## src/rtl/multicycle_controller.sv

```systemverilog
// rtl/multicycle_controller.sv - multicycle sequencing FSM with flag register (optional MEM_WAIT_EN memory wait)
module multicycle_controller #(
  parameter logic [3:0] FLAG_RST = 4'b0000,
  parameter logic [3:0] PC_IDX   = 4'd15
) (
  input  logic       clk,
  input  logic       rst,
  input  logic [3:0] cond,
  input  logic [1:0] op,
  input  logic [5:0] funct,
  input  logic [3:0] rd,
  input  logic [3:0] alu_flags,
`ifdef MEM_WAIT_EN
  input  logic       mem_ready,
`endif
  output logic       pc_write,
  output logic       adr_src,
  output logic       ir_write,
  output logic       mem_write,
  output logic       reg_write,
  output logic [1:0] result_src,
  output logic       alu_src_a,
  output logic [1:0] alu_src_b,
  output logic [3:0] alu_control,
  output logic [1:0] reg_src,
  output logic [3:0] state_o,
  output logic       instr_done
);

  typedef enum logic [3:0] {
    FETCH  = 4'd0,
    DECODE = 4'd1,
    MEMADR = 4'd2,
    MEMRD  = 4'd3,
    MEMWB  = 4'd4,
    MEMWR  = 4'd5,
    EXECR  = 4'd6,
    EXECI  = 4'd7,
    ALUWB  = 4'd8,
    BRANCH = 4'd9
  } state_t;

  localparam logic [3:0] ALU_ADD = 4'b0000;
  localparam logic [3:0] ALU_SUB = 4'b0001;
  localparam logic [3:0] ALU_AND = 4'b0010;
  localparam logic [3:0] ALU_ORR = 4'b0011;
  localparam logic [3:0] ALU_EOR = 4'b0100;
  localparam logic [3:0] ALU_MOV = 4'b0101;

`ifndef MEM_WAIT_EN
  logic mem_ready;
  assign mem_ready = 1'b1;
`endif

  state_t     state;
  logic [3:0] flags;
  logic       cond_ex;
  logic [3:0] alu_dec;
  logic [3:0] cmd;
  logic       is_cmp;
  logic       wr_en;
  logic       pc_wb;
  logic       flag_we;

  assign cmd     = funct[4:1];
  assign is_cmp  = (cmd == 4'b1010);
  assign wr_en   = cond_ex & (rd != PC_IDX);
  assign pc_wb   = cond_ex & (rd == PC_IDX);
  assign flag_we = ((state == EXECR) || (state == EXECI)) & cond_ex & (funct[0] | is_cmp);

  // Evaluate the condition field against the stored NZCV flags
  always_comb begin
    cond_ex = 1'b1;
    case (cond)
      4'b0000: cond_ex = flags[2];
      4'b0001: cond_ex = ~flags[2];
      4'b0010: cond_ex = flags[1];
      4'b0011: cond_ex = ~flags[1];
      4'b0100: cond_ex = flags[3];
      4'b0101: cond_ex = ~flags[3];
      4'b0110: cond_ex = flags[0];
      4'b0111: cond_ex = ~flags[0];
      4'b1000: cond_ex = flags[1] & ~flags[2];
      4'b1001: cond_ex = ~flags[1] | flags[2];
      4'b1010: cond_ex = (flags[3] == flags[0]);
      4'b1011: cond_ex = (flags[3] != flags[0]);
      4'b1100: cond_ex = ~flags[2] & (flags[3] == flags[0]);
      4'b1101: cond_ex = flags[2] | (flags[3] != flags[0]);
      default: cond_ex = 1'b1;
    endcase
  end

  // Map the data-processing cmd field onto the ALU operation code
  always_comb begin
    alu_dec = ALU_ADD;
    case (cmd)
      4'b0100: alu_dec = ALU_ADD;
      4'b0010: alu_dec = ALU_SUB;
      4'b1010: alu_dec = ALU_SUB;
      4'b0000: alu_dec = ALU_AND;
      4'b1100: alu_dec = ALU_ORR;
      4'b0001: alu_dec = ALU_EOR;
      4'b1101: alu_dec = ALU_MOV;
      default: alu_dec = ALU_ADD;
    endcase
  end

  // State sequencing and flag capture at the end of the execute step
  always_ff @(posedge clk) begin
    if (rst) begin
      state <= FETCH;
      flags <= FLAG_RST;
    end else begin
      case (state)
        FETCH:  if (mem_ready) state <= DECODE;
        DECODE: begin
          case (op)
            2'b00:   state <= funct[5] ? EXECI : EXECR;
            2'b01:   state <= MEMADR;
            2'b10:   state <= BRANCH;
            default: state <= FETCH;
          endcase
        end
        MEMADR: state <= funct[0] ? MEMRD : MEMWR;
        MEMRD:  if (mem_ready) state <= MEMWB;
        MEMWB:  state <= FETCH;
        MEMWR:  if (mem_ready) state <= FETCH;
        EXECR, EXECI: begin
          state <= ALUWB;
          if (flag_we) flags <= alu_flags;
        end
        ALUWB:  state <= FETCH;
        BRANCH: state <= FETCH;
        default: state <= FETCH;
      endcase
    end
  end

  // Per-state datapath controls; everything held at zero while in reset
  always_comb begin
    pc_write    = 1'b0;
    adr_src     = 1'b0;
    ir_write    = 1'b0;
    mem_write   = 1'b0;
    reg_write   = 1'b0;
    result_src  = 2'b00;
    alu_src_a   = 1'b0;
    alu_src_b   = 2'b00;
    alu_control = ALU_ADD;
    reg_src     = 2'b00;
    state_o     = 4'd0;
    instr_done  = 1'b0;
    if (!rst) begin
      state_o = state;
      reg_src = {(op == 2'b01) & ~funct[0], (op == 2'b10)};
      case (state)
        FETCH: begin
          ir_write   = mem_ready;
          pc_write   = mem_ready;
          alu_src_a  = 1'b1;
          alu_src_b  = 2'b10;
          result_src = 2'b10;
        end
        DECODE: begin
          alu_src_a  = 1'b1;
          alu_src_b  = 2'b10;
          instr_done = (op == 2'b11);
        end
        MEMADR: alu_src_b = 2'b01;
        MEMRD:  adr_src = 1'b1;
        MEMWB: begin
          result_src = 2'b01;
          reg_write  = wr_en;
          pc_write   = pc_wb;
          instr_done = 1'b1;
        end
        MEMWR: begin
          adr_src    = 1'b1;
          mem_write  = cond_ex;
          instr_done = mem_ready;
        end
        EXECR: alu_control = alu_dec;
        EXECI: begin
          alu_src_b   = 2'b01;
          alu_control = alu_dec;
        end
        ALUWB: begin
          reg_write  = wr_en & ~is_cmp;
          pc_write   = pc_wb;
          instr_done = 1'b1;
        end
        BRANCH: begin
          alu_src_b  = 2'b01;
          result_src = 2'b10;
          pc_write   = cond_ex;
          instr_done = 1'b1;
        end
        default: ;
      endcase
    end
  end

endmodule

```

## config.mk

```make
export PLATFORM = asap7
export DESIGN_NAME = multicycle_controller
export DESIGN_NICKNAME = d
export VERILOG_FILES = /design/src/rtl/multicycle_controller.sv
export SDC_FILE = /design/constraint.sdc
export NUM_CORES = 1
export LEC_CHECK = 0
export ABC_AREA = 1
export BUFFER_PORTS_ARGS = -buffer_cell BUFx3_ASAP7_75t_R
export CORE_UTILIZATION = 50
export CORNER = WC
export DETAILED_ROUTE_END_ITERATION = 10
export PLACE_DENSITY = 0.82
export SYNTH_ARGS = -nofsm -noshare
export SYNTH_HDL_FRONTEND = slang
export SYNTH_SLANG_ARGS = --single-unit
export TNS_END_PERCENT = 30
```

## constraint.sdc

```tcl
# times in ps, capacitances in fF
create_clock -name clk -period 960 [get_ports clk]
set_input_delay 192 -clock clk [delete_from_list [all_inputs] [get_ports clk]]
set_output_delay 192 -clock clk [all_outputs]
set_load 5 [all_outputs]
```

# --- Word-level counts from Yosys, hierarchy flattened ---
# Cells that the tools add are included.
op_classes:
  n_eq_ne: 34
  mux: 28
  bitwise: 17
  n_reduce_logical: 14
ops:
  columns: ["cell", "count"]
  rows:
  - ["4-bit == test (second input constant)", 12]
  - ["4-bit by 3-bit == test with 1-bit output (second input constant)", 8]
  - ["4-bit by 2-bit == test with 1-bit output (second input constant)", 5]
  - ["4-bit one-hot mux with 5 select lines", 1]
  - ["3-bit one-hot mux with 5 select lines", 1]
  - ["1-bit one-hot mux with 14 select lines", 1]
  - ["4-bit by 1-bit == test with 1-bit output (second input constant)", 3]
  - ["4-bit zero test", 3]
  - ["1-bit two-way mux", 12]
  - ["4-bit two-way mux", 3]
  - ["4-bit one-hot mux with 3 select lines", 1]
  - ["2-bit OR reduction", 6]
  - ["1-bit AND", 8]
  - ["2-bit one-hot mux with 2 select lines", 2]
  - ["2-bit two-way mux", 3]
  - ["1-bit NOT", 6]
  - ["2-bit == test (second input constant)", 2]
  - ["4-bit inequality test (second input constant)", 1]
  - ["1-bit one-hot mux with 2 select lines", 2]
  - ["4-bit OR reduction", 1]
  - ["3-bit two-way mux", 1]
  - ["1-bit OR", 3]
  - ["1-bit one-hot mux with 3 select lines", 1]
  - ["3-bit OR reduction", 1]
  - ["6 further kinds", 6]
word_totals:
  reg_bits: 8
  input_bits: 22
  output_inout_bits: 21
  elab_cells: 95

# --- Longest topological paths before layout ---
# Gate-level depths: netlist of the first run.
logic_depth:
  word_depth: 7
  ltp_mapped: 9
  depth_no_buf: 9

# --- Worst setup path before layout of the first run ---
# OpenSTA, ideal clock, no wires.
synth_timing:
  kind: "input-to-output"
  startpoint: "in rst"
  endpoint: "out pc_write"
  t_arrival_ps: 460.1
  t_required_ps: 768.0
  setup_slack_ps: 307.9
  stages: 6
  n_path_buf: 1
  path_cell_list: "BUFx2 > INVx2 > AND3x4 > AO21x1 > AO21x1 > OA21x2"
synth_via:
  elab_chain_len: 1
synth_lines:
  columns: ["element", "line_no", "rtl"]
  rows:
  - ["from (decl)", "7", "input logic rst,"]
  - ["1-bit two-way mux", "153", "if (!rst) begin"]
  - ["to (decl)", "16", "output logic pc_write,"]
# No other way between the ends.

# --- Worst setup path in the final report of the first run ---
layout_timing:
  startpoint: "in cond[1]"
  endpoint: "out pc_write"
layout_via:
  elab_chain_len: 5
  elab_cells_between_ends: 18
  classes_between: "eq/ne: 13; mux: 3; bitwise: 1; reduce/logical: 1"
layout_lines:
  columns: ["element", "line_no", "rtl"]
  rows:
  - ["from (decl)", "8", "input logic [3:0] cond,"]
  - ["4-bit == test (tied with other cells)", "74", "case (cond)"]
  - ["1-bit one-hot mux with 14 select lines *", "74", null]
  - ["1-bit AND", "68", "assign pc_wb = cond_ex & (rd == PC_IDX);"]
  - ["1-bit one-hot mux with 3 select lines *", "156", "case (state)"]
  - ["1-bit two-way mux *", "153", null]
# Mark *: on every way between the ends. The rest lies on a longest branch, timed or not.

==> results.yml, run 1 <==
outcome:
  outcome: "finished, final reports clean"
die:
  core.rowCount: 20
  die_h_um: 7.62
  core_region_area_um2: 30.0
  die-width_um: 7.62
  ios: 43
  initial_core_util_pct: 52.7
  die-area_um2: 58.1
final_layout:
  multiInputGateArea_um2: 11.4
  fin_area_um2: 19.7
  utilization_pct: 65.7
  regArea_um2: 2.33
  drive_gt1_share_pct: 46.7
  final_cells: 220
  antenna_cells: 0
  fin_nets: 204
  area_growth_pct: 24.8
  num-fill-cells: 185
clocking:
  cts.repair.resized: 0
  cts_hold_buf: 0
  cts_tree: "done"
  cts_htree_levels: 1
  path_clk_slew_ps: 21
  cts_buffers: 3
  clock_latency_ps: 54
  cts-root-buf: "BUFx2"
  cts_setup_buffers: 0
  ctsLongestPathBuffers: 2
  cts_num_sinks: 8
global_routing:
  grt.overflow.total: 0
  grt_pass1_vias: 1306
  track_usage_pct: 6.95
  grt_pass1_wl_um: 532
  grt_max_degree: 17
routing:
  wl_per_cell_um: 1.40
  firstDrtPassIters: 2
  vias: 1294
  drt_iter0_drc: 42
  postRouteAntennaNets: 0
  wl_um: 307
  viasPerCell: 5.88
  drc_errors: 0
critical_path:
  worstPathMaxFanout: 9
  path_class: "input pin to primary output"
  end_kind: "primary output"
  crit_required_ps: 768
  cp.arrival_ps: 484
  reg2regPathDepth: 7
  crit_path_start_kind: "input pin"
synth:
  yosysTopAreaCellShare_pct: 14.7
  ys_types: 33
  ys_top_cells_by_count: "INVx1, NOR2x1, AND3x1, NAND2x1"
  synth_ff_type: "DFFHQNx1"
  netlist_instances: 145
  ys_async_sr_fraction_pct: 0
  syn_nets: 167
  synthesis.area_um2: 15.8
  syn_area_per_cell_um2: 0.109
  ys_ff_latch: 8
  yosysMostFrequentCell: "INVx1"
  synth.largest_area_cell: "DFFHQNx1"
  synth-seq-area-share_pct: 14.7
  ys_top_cells_by_area: "DFFHQNx1, OAI21x1, NOR2x1, AND3x1, AOI21x1"
  yosysWarnings: 1
sta:
  rsz0062_at_grt: "false"
  period_needed_ps: 676
  finClkSkew_ps: 2.82
  fmax_mhz: 1480
  worst_pin_slew_ps: 113
  final_max_slew_viol_count: 0
  hold_violations: 0
  relSlewSlack_pct: 64.8
  period_share_pct: 70.4
  tns_ps: 0
  setup_viol: 0
run:
  maxCapViolCount: 0
placed_design:
  gp_congestion: 0.504
  dp_cells: 217
  place_area_um2: 19.5
  hpwl_um: 272
  numPortBuffers: 41
min_path:
  hp-class: "flop to flop"
  hold_depth: 2
pwr:
  p_leak_nw: 275
  power.density_nw_per_um2: 1510
  max-vdd-ir-drop_v: 0.00114
-- placed cells by master, fill, tap and decap left out, types with 4 or more instances in the layout --
cell	count
AO21x1	7
AND2x2	10
AND3x1	12
DFFHQNx1	8
AOI21x1	9
AND4x1	4
BUFx3	41
NOR2x1	13
OA21x2	6
NOR2x2	7
NAND2x1	12
OAI21x1	10
INVx1	15
-- layer usage --
| layer | routed length (um) | global-route usage [%] |
|---|---|---|
| M2 | 110 | 13.6 |
| M3 | 146 | 14.5 |
| M4 | 28 | 2.33 |
| M5 | 22 | 3.46 |
| M6 | 0 | 0 |
| M7 | 0 | 0 |
-- final cells by class --
| type | count | share of cell area, % |
|---|---|---|
| inverter | 20 | 5.17 |
| multi-input combinational | 107 | 57.6 |
| timing repair buffer | 41 | 18.2 |
| tie | 1 | 0.222 |
| tap | 40 | 5.91 |
| clock buffer | 3 | 1.11 |
| sequential | 8 | 11.8 |
-- final timing paths --
check | startpoint | endpoint | slack, ps
worst max-delay path | cond[1] | pc_write | 284
worst min-delay path | flags[2] | flags[2] | 115
worst max register to register | flags[0] | flags[1] | 575
worst min register to register | flags[2] | flags[2] | 115
-- worst max-delay path: stages --
cell and delay (ps):
BUFx3 46, NOR2x2 33, NAND2x2 23, NOR2x1 18
AOI21x1 23, NAND3x1 22, OR2x4 53, OA21x2 37
BUFx3 35
-- registers in the layout (all words and copies together) (netlist names) --
signal / count
flags: 4
state: 4
-- power by group --
group | internal [W] | switching, W
registers | 0.00000843 | 0.000000801
logic | 0.00000707 | 0.00000850
clock network | 0.00000247 | 0.00000233
-- kinds of logic (layout without fill, tap and decap cells) --
group | Yosys count | count (layout) | share of synthesized area, %
AND/OR/NAND/NOR | 69 | 69 | 44.8
AO/OA/AOI/OAI | 35 | 35 | 24.1
buffers and inverters | 29 | 64 | 13.1
flip-flops | 8 | 8 | 14.7
XOR/XNOR | 3 | 3 | 3.04
other | 1 | 1 | 0.276
-- per-stage QoR --
| step | hold slack, ps | power, W | worst slack (ps) |
|---|---|---|---|
| finish | 115 | 0.0000299 | 284 |
| global route | 120 | 0.0000311 | 276 |
| CTS | 116 | 0.0000301 | 284 |
| detailed placement | 116 | 0.0000254 | 285 |
| global placement | 114 | 0.0000252 | 290 |
| floorplan | 111 | 0.0000216 | 308 |
(Power assumes the default switching activity.)
==> run 2, diff against run 1 <==
==> constraint.sdc (replaced) <==
# times in ps, capacitances in fF
create_clock -name clk -period 685 [get_ports clk]
set_input_delay 137 -clock clk [delete_from_list [all_inputs] [get_ports clk]]
set_output_delay 137 -clock clk [all_outputs]
set_load 5 [all_outputs]
==> run 2 against run 1 <==
Wire length is 0.65% higher. First-iteration DRC count decreased by 14%. Sequential power up 41%. Critical path depth is the same. Combinational power increased by 40%. Core utilization unchanged. Clock-buffer cell count did not move. Worst hold slack improved by 2.3 ps. Register-to-register slack worse by 270 ps. Setup slack worse by 160 ps. Sequential share of layout area unchanged.
==> results.yml, run 2 (same netlist as run 1, synthesis figures left out) <==
critical_path:
  crit_path_start_kind: "input pin"
  cp.arrival_ps: 427
  path_class: "input pin to primary output"
  end_kind: "primary output"
  path_depth: 9
  r2r-end: "flags[1]"
  r2r_start: "flags[3]"
  crit_path_start: "cond[1]"
  crit_slowest_cell: "OR2x4"
  path_cells: "BUFx3 > NOR2x2 > NAND2x2 > NOR2x1 > AOI21x1 > NAND3x1 > OR2x4 > OA21x2 > BUFx3"
  reg2reg_slack_ps: 300
  critPathBufInv: 2
  cp_slowest_stage_delay_ps: 53
  worstPathMaxFanout: 9
  reg2regPathDepth: 7
  crit_end: "pc_write"
  critical_path.top_delay_family: "simple AND/OR/NAND/NOR gates"
  crit_required_ps: 548
  path_common_cell: "BUFx3"
global_routing:
  gr-usage-m3_pct: 14.5
  grt_pass1_vias: 1362
  busiest_layer: "M3"
  grt.overflow.total: 0
  grt_pass1_wl_um: 545
  m2_usage_pct: 13.9
  grt_util_m4_pct: 2.40
  track_usage_pct: 7.00
  grt_max_degree: 17
sta:
  relSlewSlack_pct: 65.0
  finClkSkew_ps: 2.51
  period_needed_ps: 564
  final_max_slew_viol_count: 0
  fmax_mhz: 1770
  hold_violations: 0
  fin_ws_ps: 121
  worst_pin_slew_ps: 112
  setup_viol: 0
  tns_ps: 0
  rsz0062_at_grt: "false"
  period_share_pct: 82.4
final_layout:
  biggestRegsByFlops: "flags x4, state x4"
  antenna_cells: 0
  final_cells: 220
  final_cell_mix: "BUFx3, INVx1, NOR2x1"
  drive_gt1_share_pct: 46.7
  fin_nets: 204
  final_common_cell: "BUFx3"
  utilization_pct: 65.7
  area_growth_pct: 24.8
die:
  core_region_area_um2: 30.0
  core.rowCount: 20
  die-area_um2: 58.1
  ios: 43
  initial_core_util_pct: 52.7
  die_h_um: 7.62
  die-width_um: 7.62
clocking:
  cts_hold_buf: 0
  cts_num_sinks: 8
  cts-root-buf: "BUFx2"
  cts_tree: "done"
  clock_latency_ps: 54
  ctsLongestPathBuffers: 2
  cts_htree_levels: 1
  cts.repair.resized: 0
  path_clk_slew_ps: 22
  cts_setup_buffers: 0
  cts_buffers: 3
routing:
  postRouteAntennaNets: 0
  firstDrtPassIters: 2
  drc_errors: 0
  viasPerCell: 5.99
  wl_per_cell_um: 1.40
  drt_iter0_drc: 36
  vias: 1317
  wl_um: 309
placed_design:
  dp_cells: 217
  hpwl_um: 273
  numPortBuffers: 41
  dp_slack_ps: 121
  gp_congestion: 0.504
pwr:
  max-vdd-ir-drop_v: 0.00133
  finalPower_w: 0.0000418
  power.density_nw_per_um2: 2120
  p_leak_nw: 275
run:
  maxCapViolCount: 0
outcome:
  outcome: "finished, final reports clean"
min_path:
  hp-class: "input pin to flop"
==> run 2: power by group <==
| group | switching [W] | internal (W) |
|---|---|---|
| clock network | 0.00000324 | 0.00000347 |
| logic | 0.0000120 | 0.00000991 |
| registers | 0.00000112 | 0.0000118 |
| total | 0.0000163 | 0.0000252 |
==> run 2: worst min path at each step <==
stage,start,endpoint,depth (start not counted)
after floorplan,flags[2],flags[2],2
after global placement,flags[2],flags[2],2
after detailed placement,flags[2],flags[2],2
after CTS,alu_flags[0],flags[0],3
after global routing,alu_flags[0],flags[0],3
final,alu_flags[0],flags[0],3
==> run 2: cell type report <==
| class | instances | area [um^2] |
|---|---|---|
| Timing Repair Buffer | 41 | 3.59 |
| Tie cell | 1 | 0.0437 |
| Multi-Input combinational cell | 107 | 11.4 |
| Sequential cell | 8 | 2.33 |
| Inverter | 20 | 1.02 |
| Clock buffer | 3 | 0.219 |
| Tap cell | 40 | 1.17 |
| Fill cell | 178 | 10.3 |
==> run 2: stage by stage <==
step | hold WS, ps | cell area, um^2
final | 118 | 19.7
after global routing | 115 | 19.7
after CTS | 117 | 19.7
after detailed placement | 118 | 19.5
after global placement | 114 | 19.5
after floorplan | 111 | 15.8
==> run 2: layer usage <==
layer | routed length [um] | part of all wire (%)
M7 | 0 | 0
M3 | 147 | 48
M5 | 23 | 7.4
M4 | 28 | 9.1
M6 | 0 | 0
M2 | 109 | 35
==> run 2: worst min-delay path, stage by stage <==
cell and delay, ps:
BUFx3 22, OAI21x1 19, NOR2x2 14
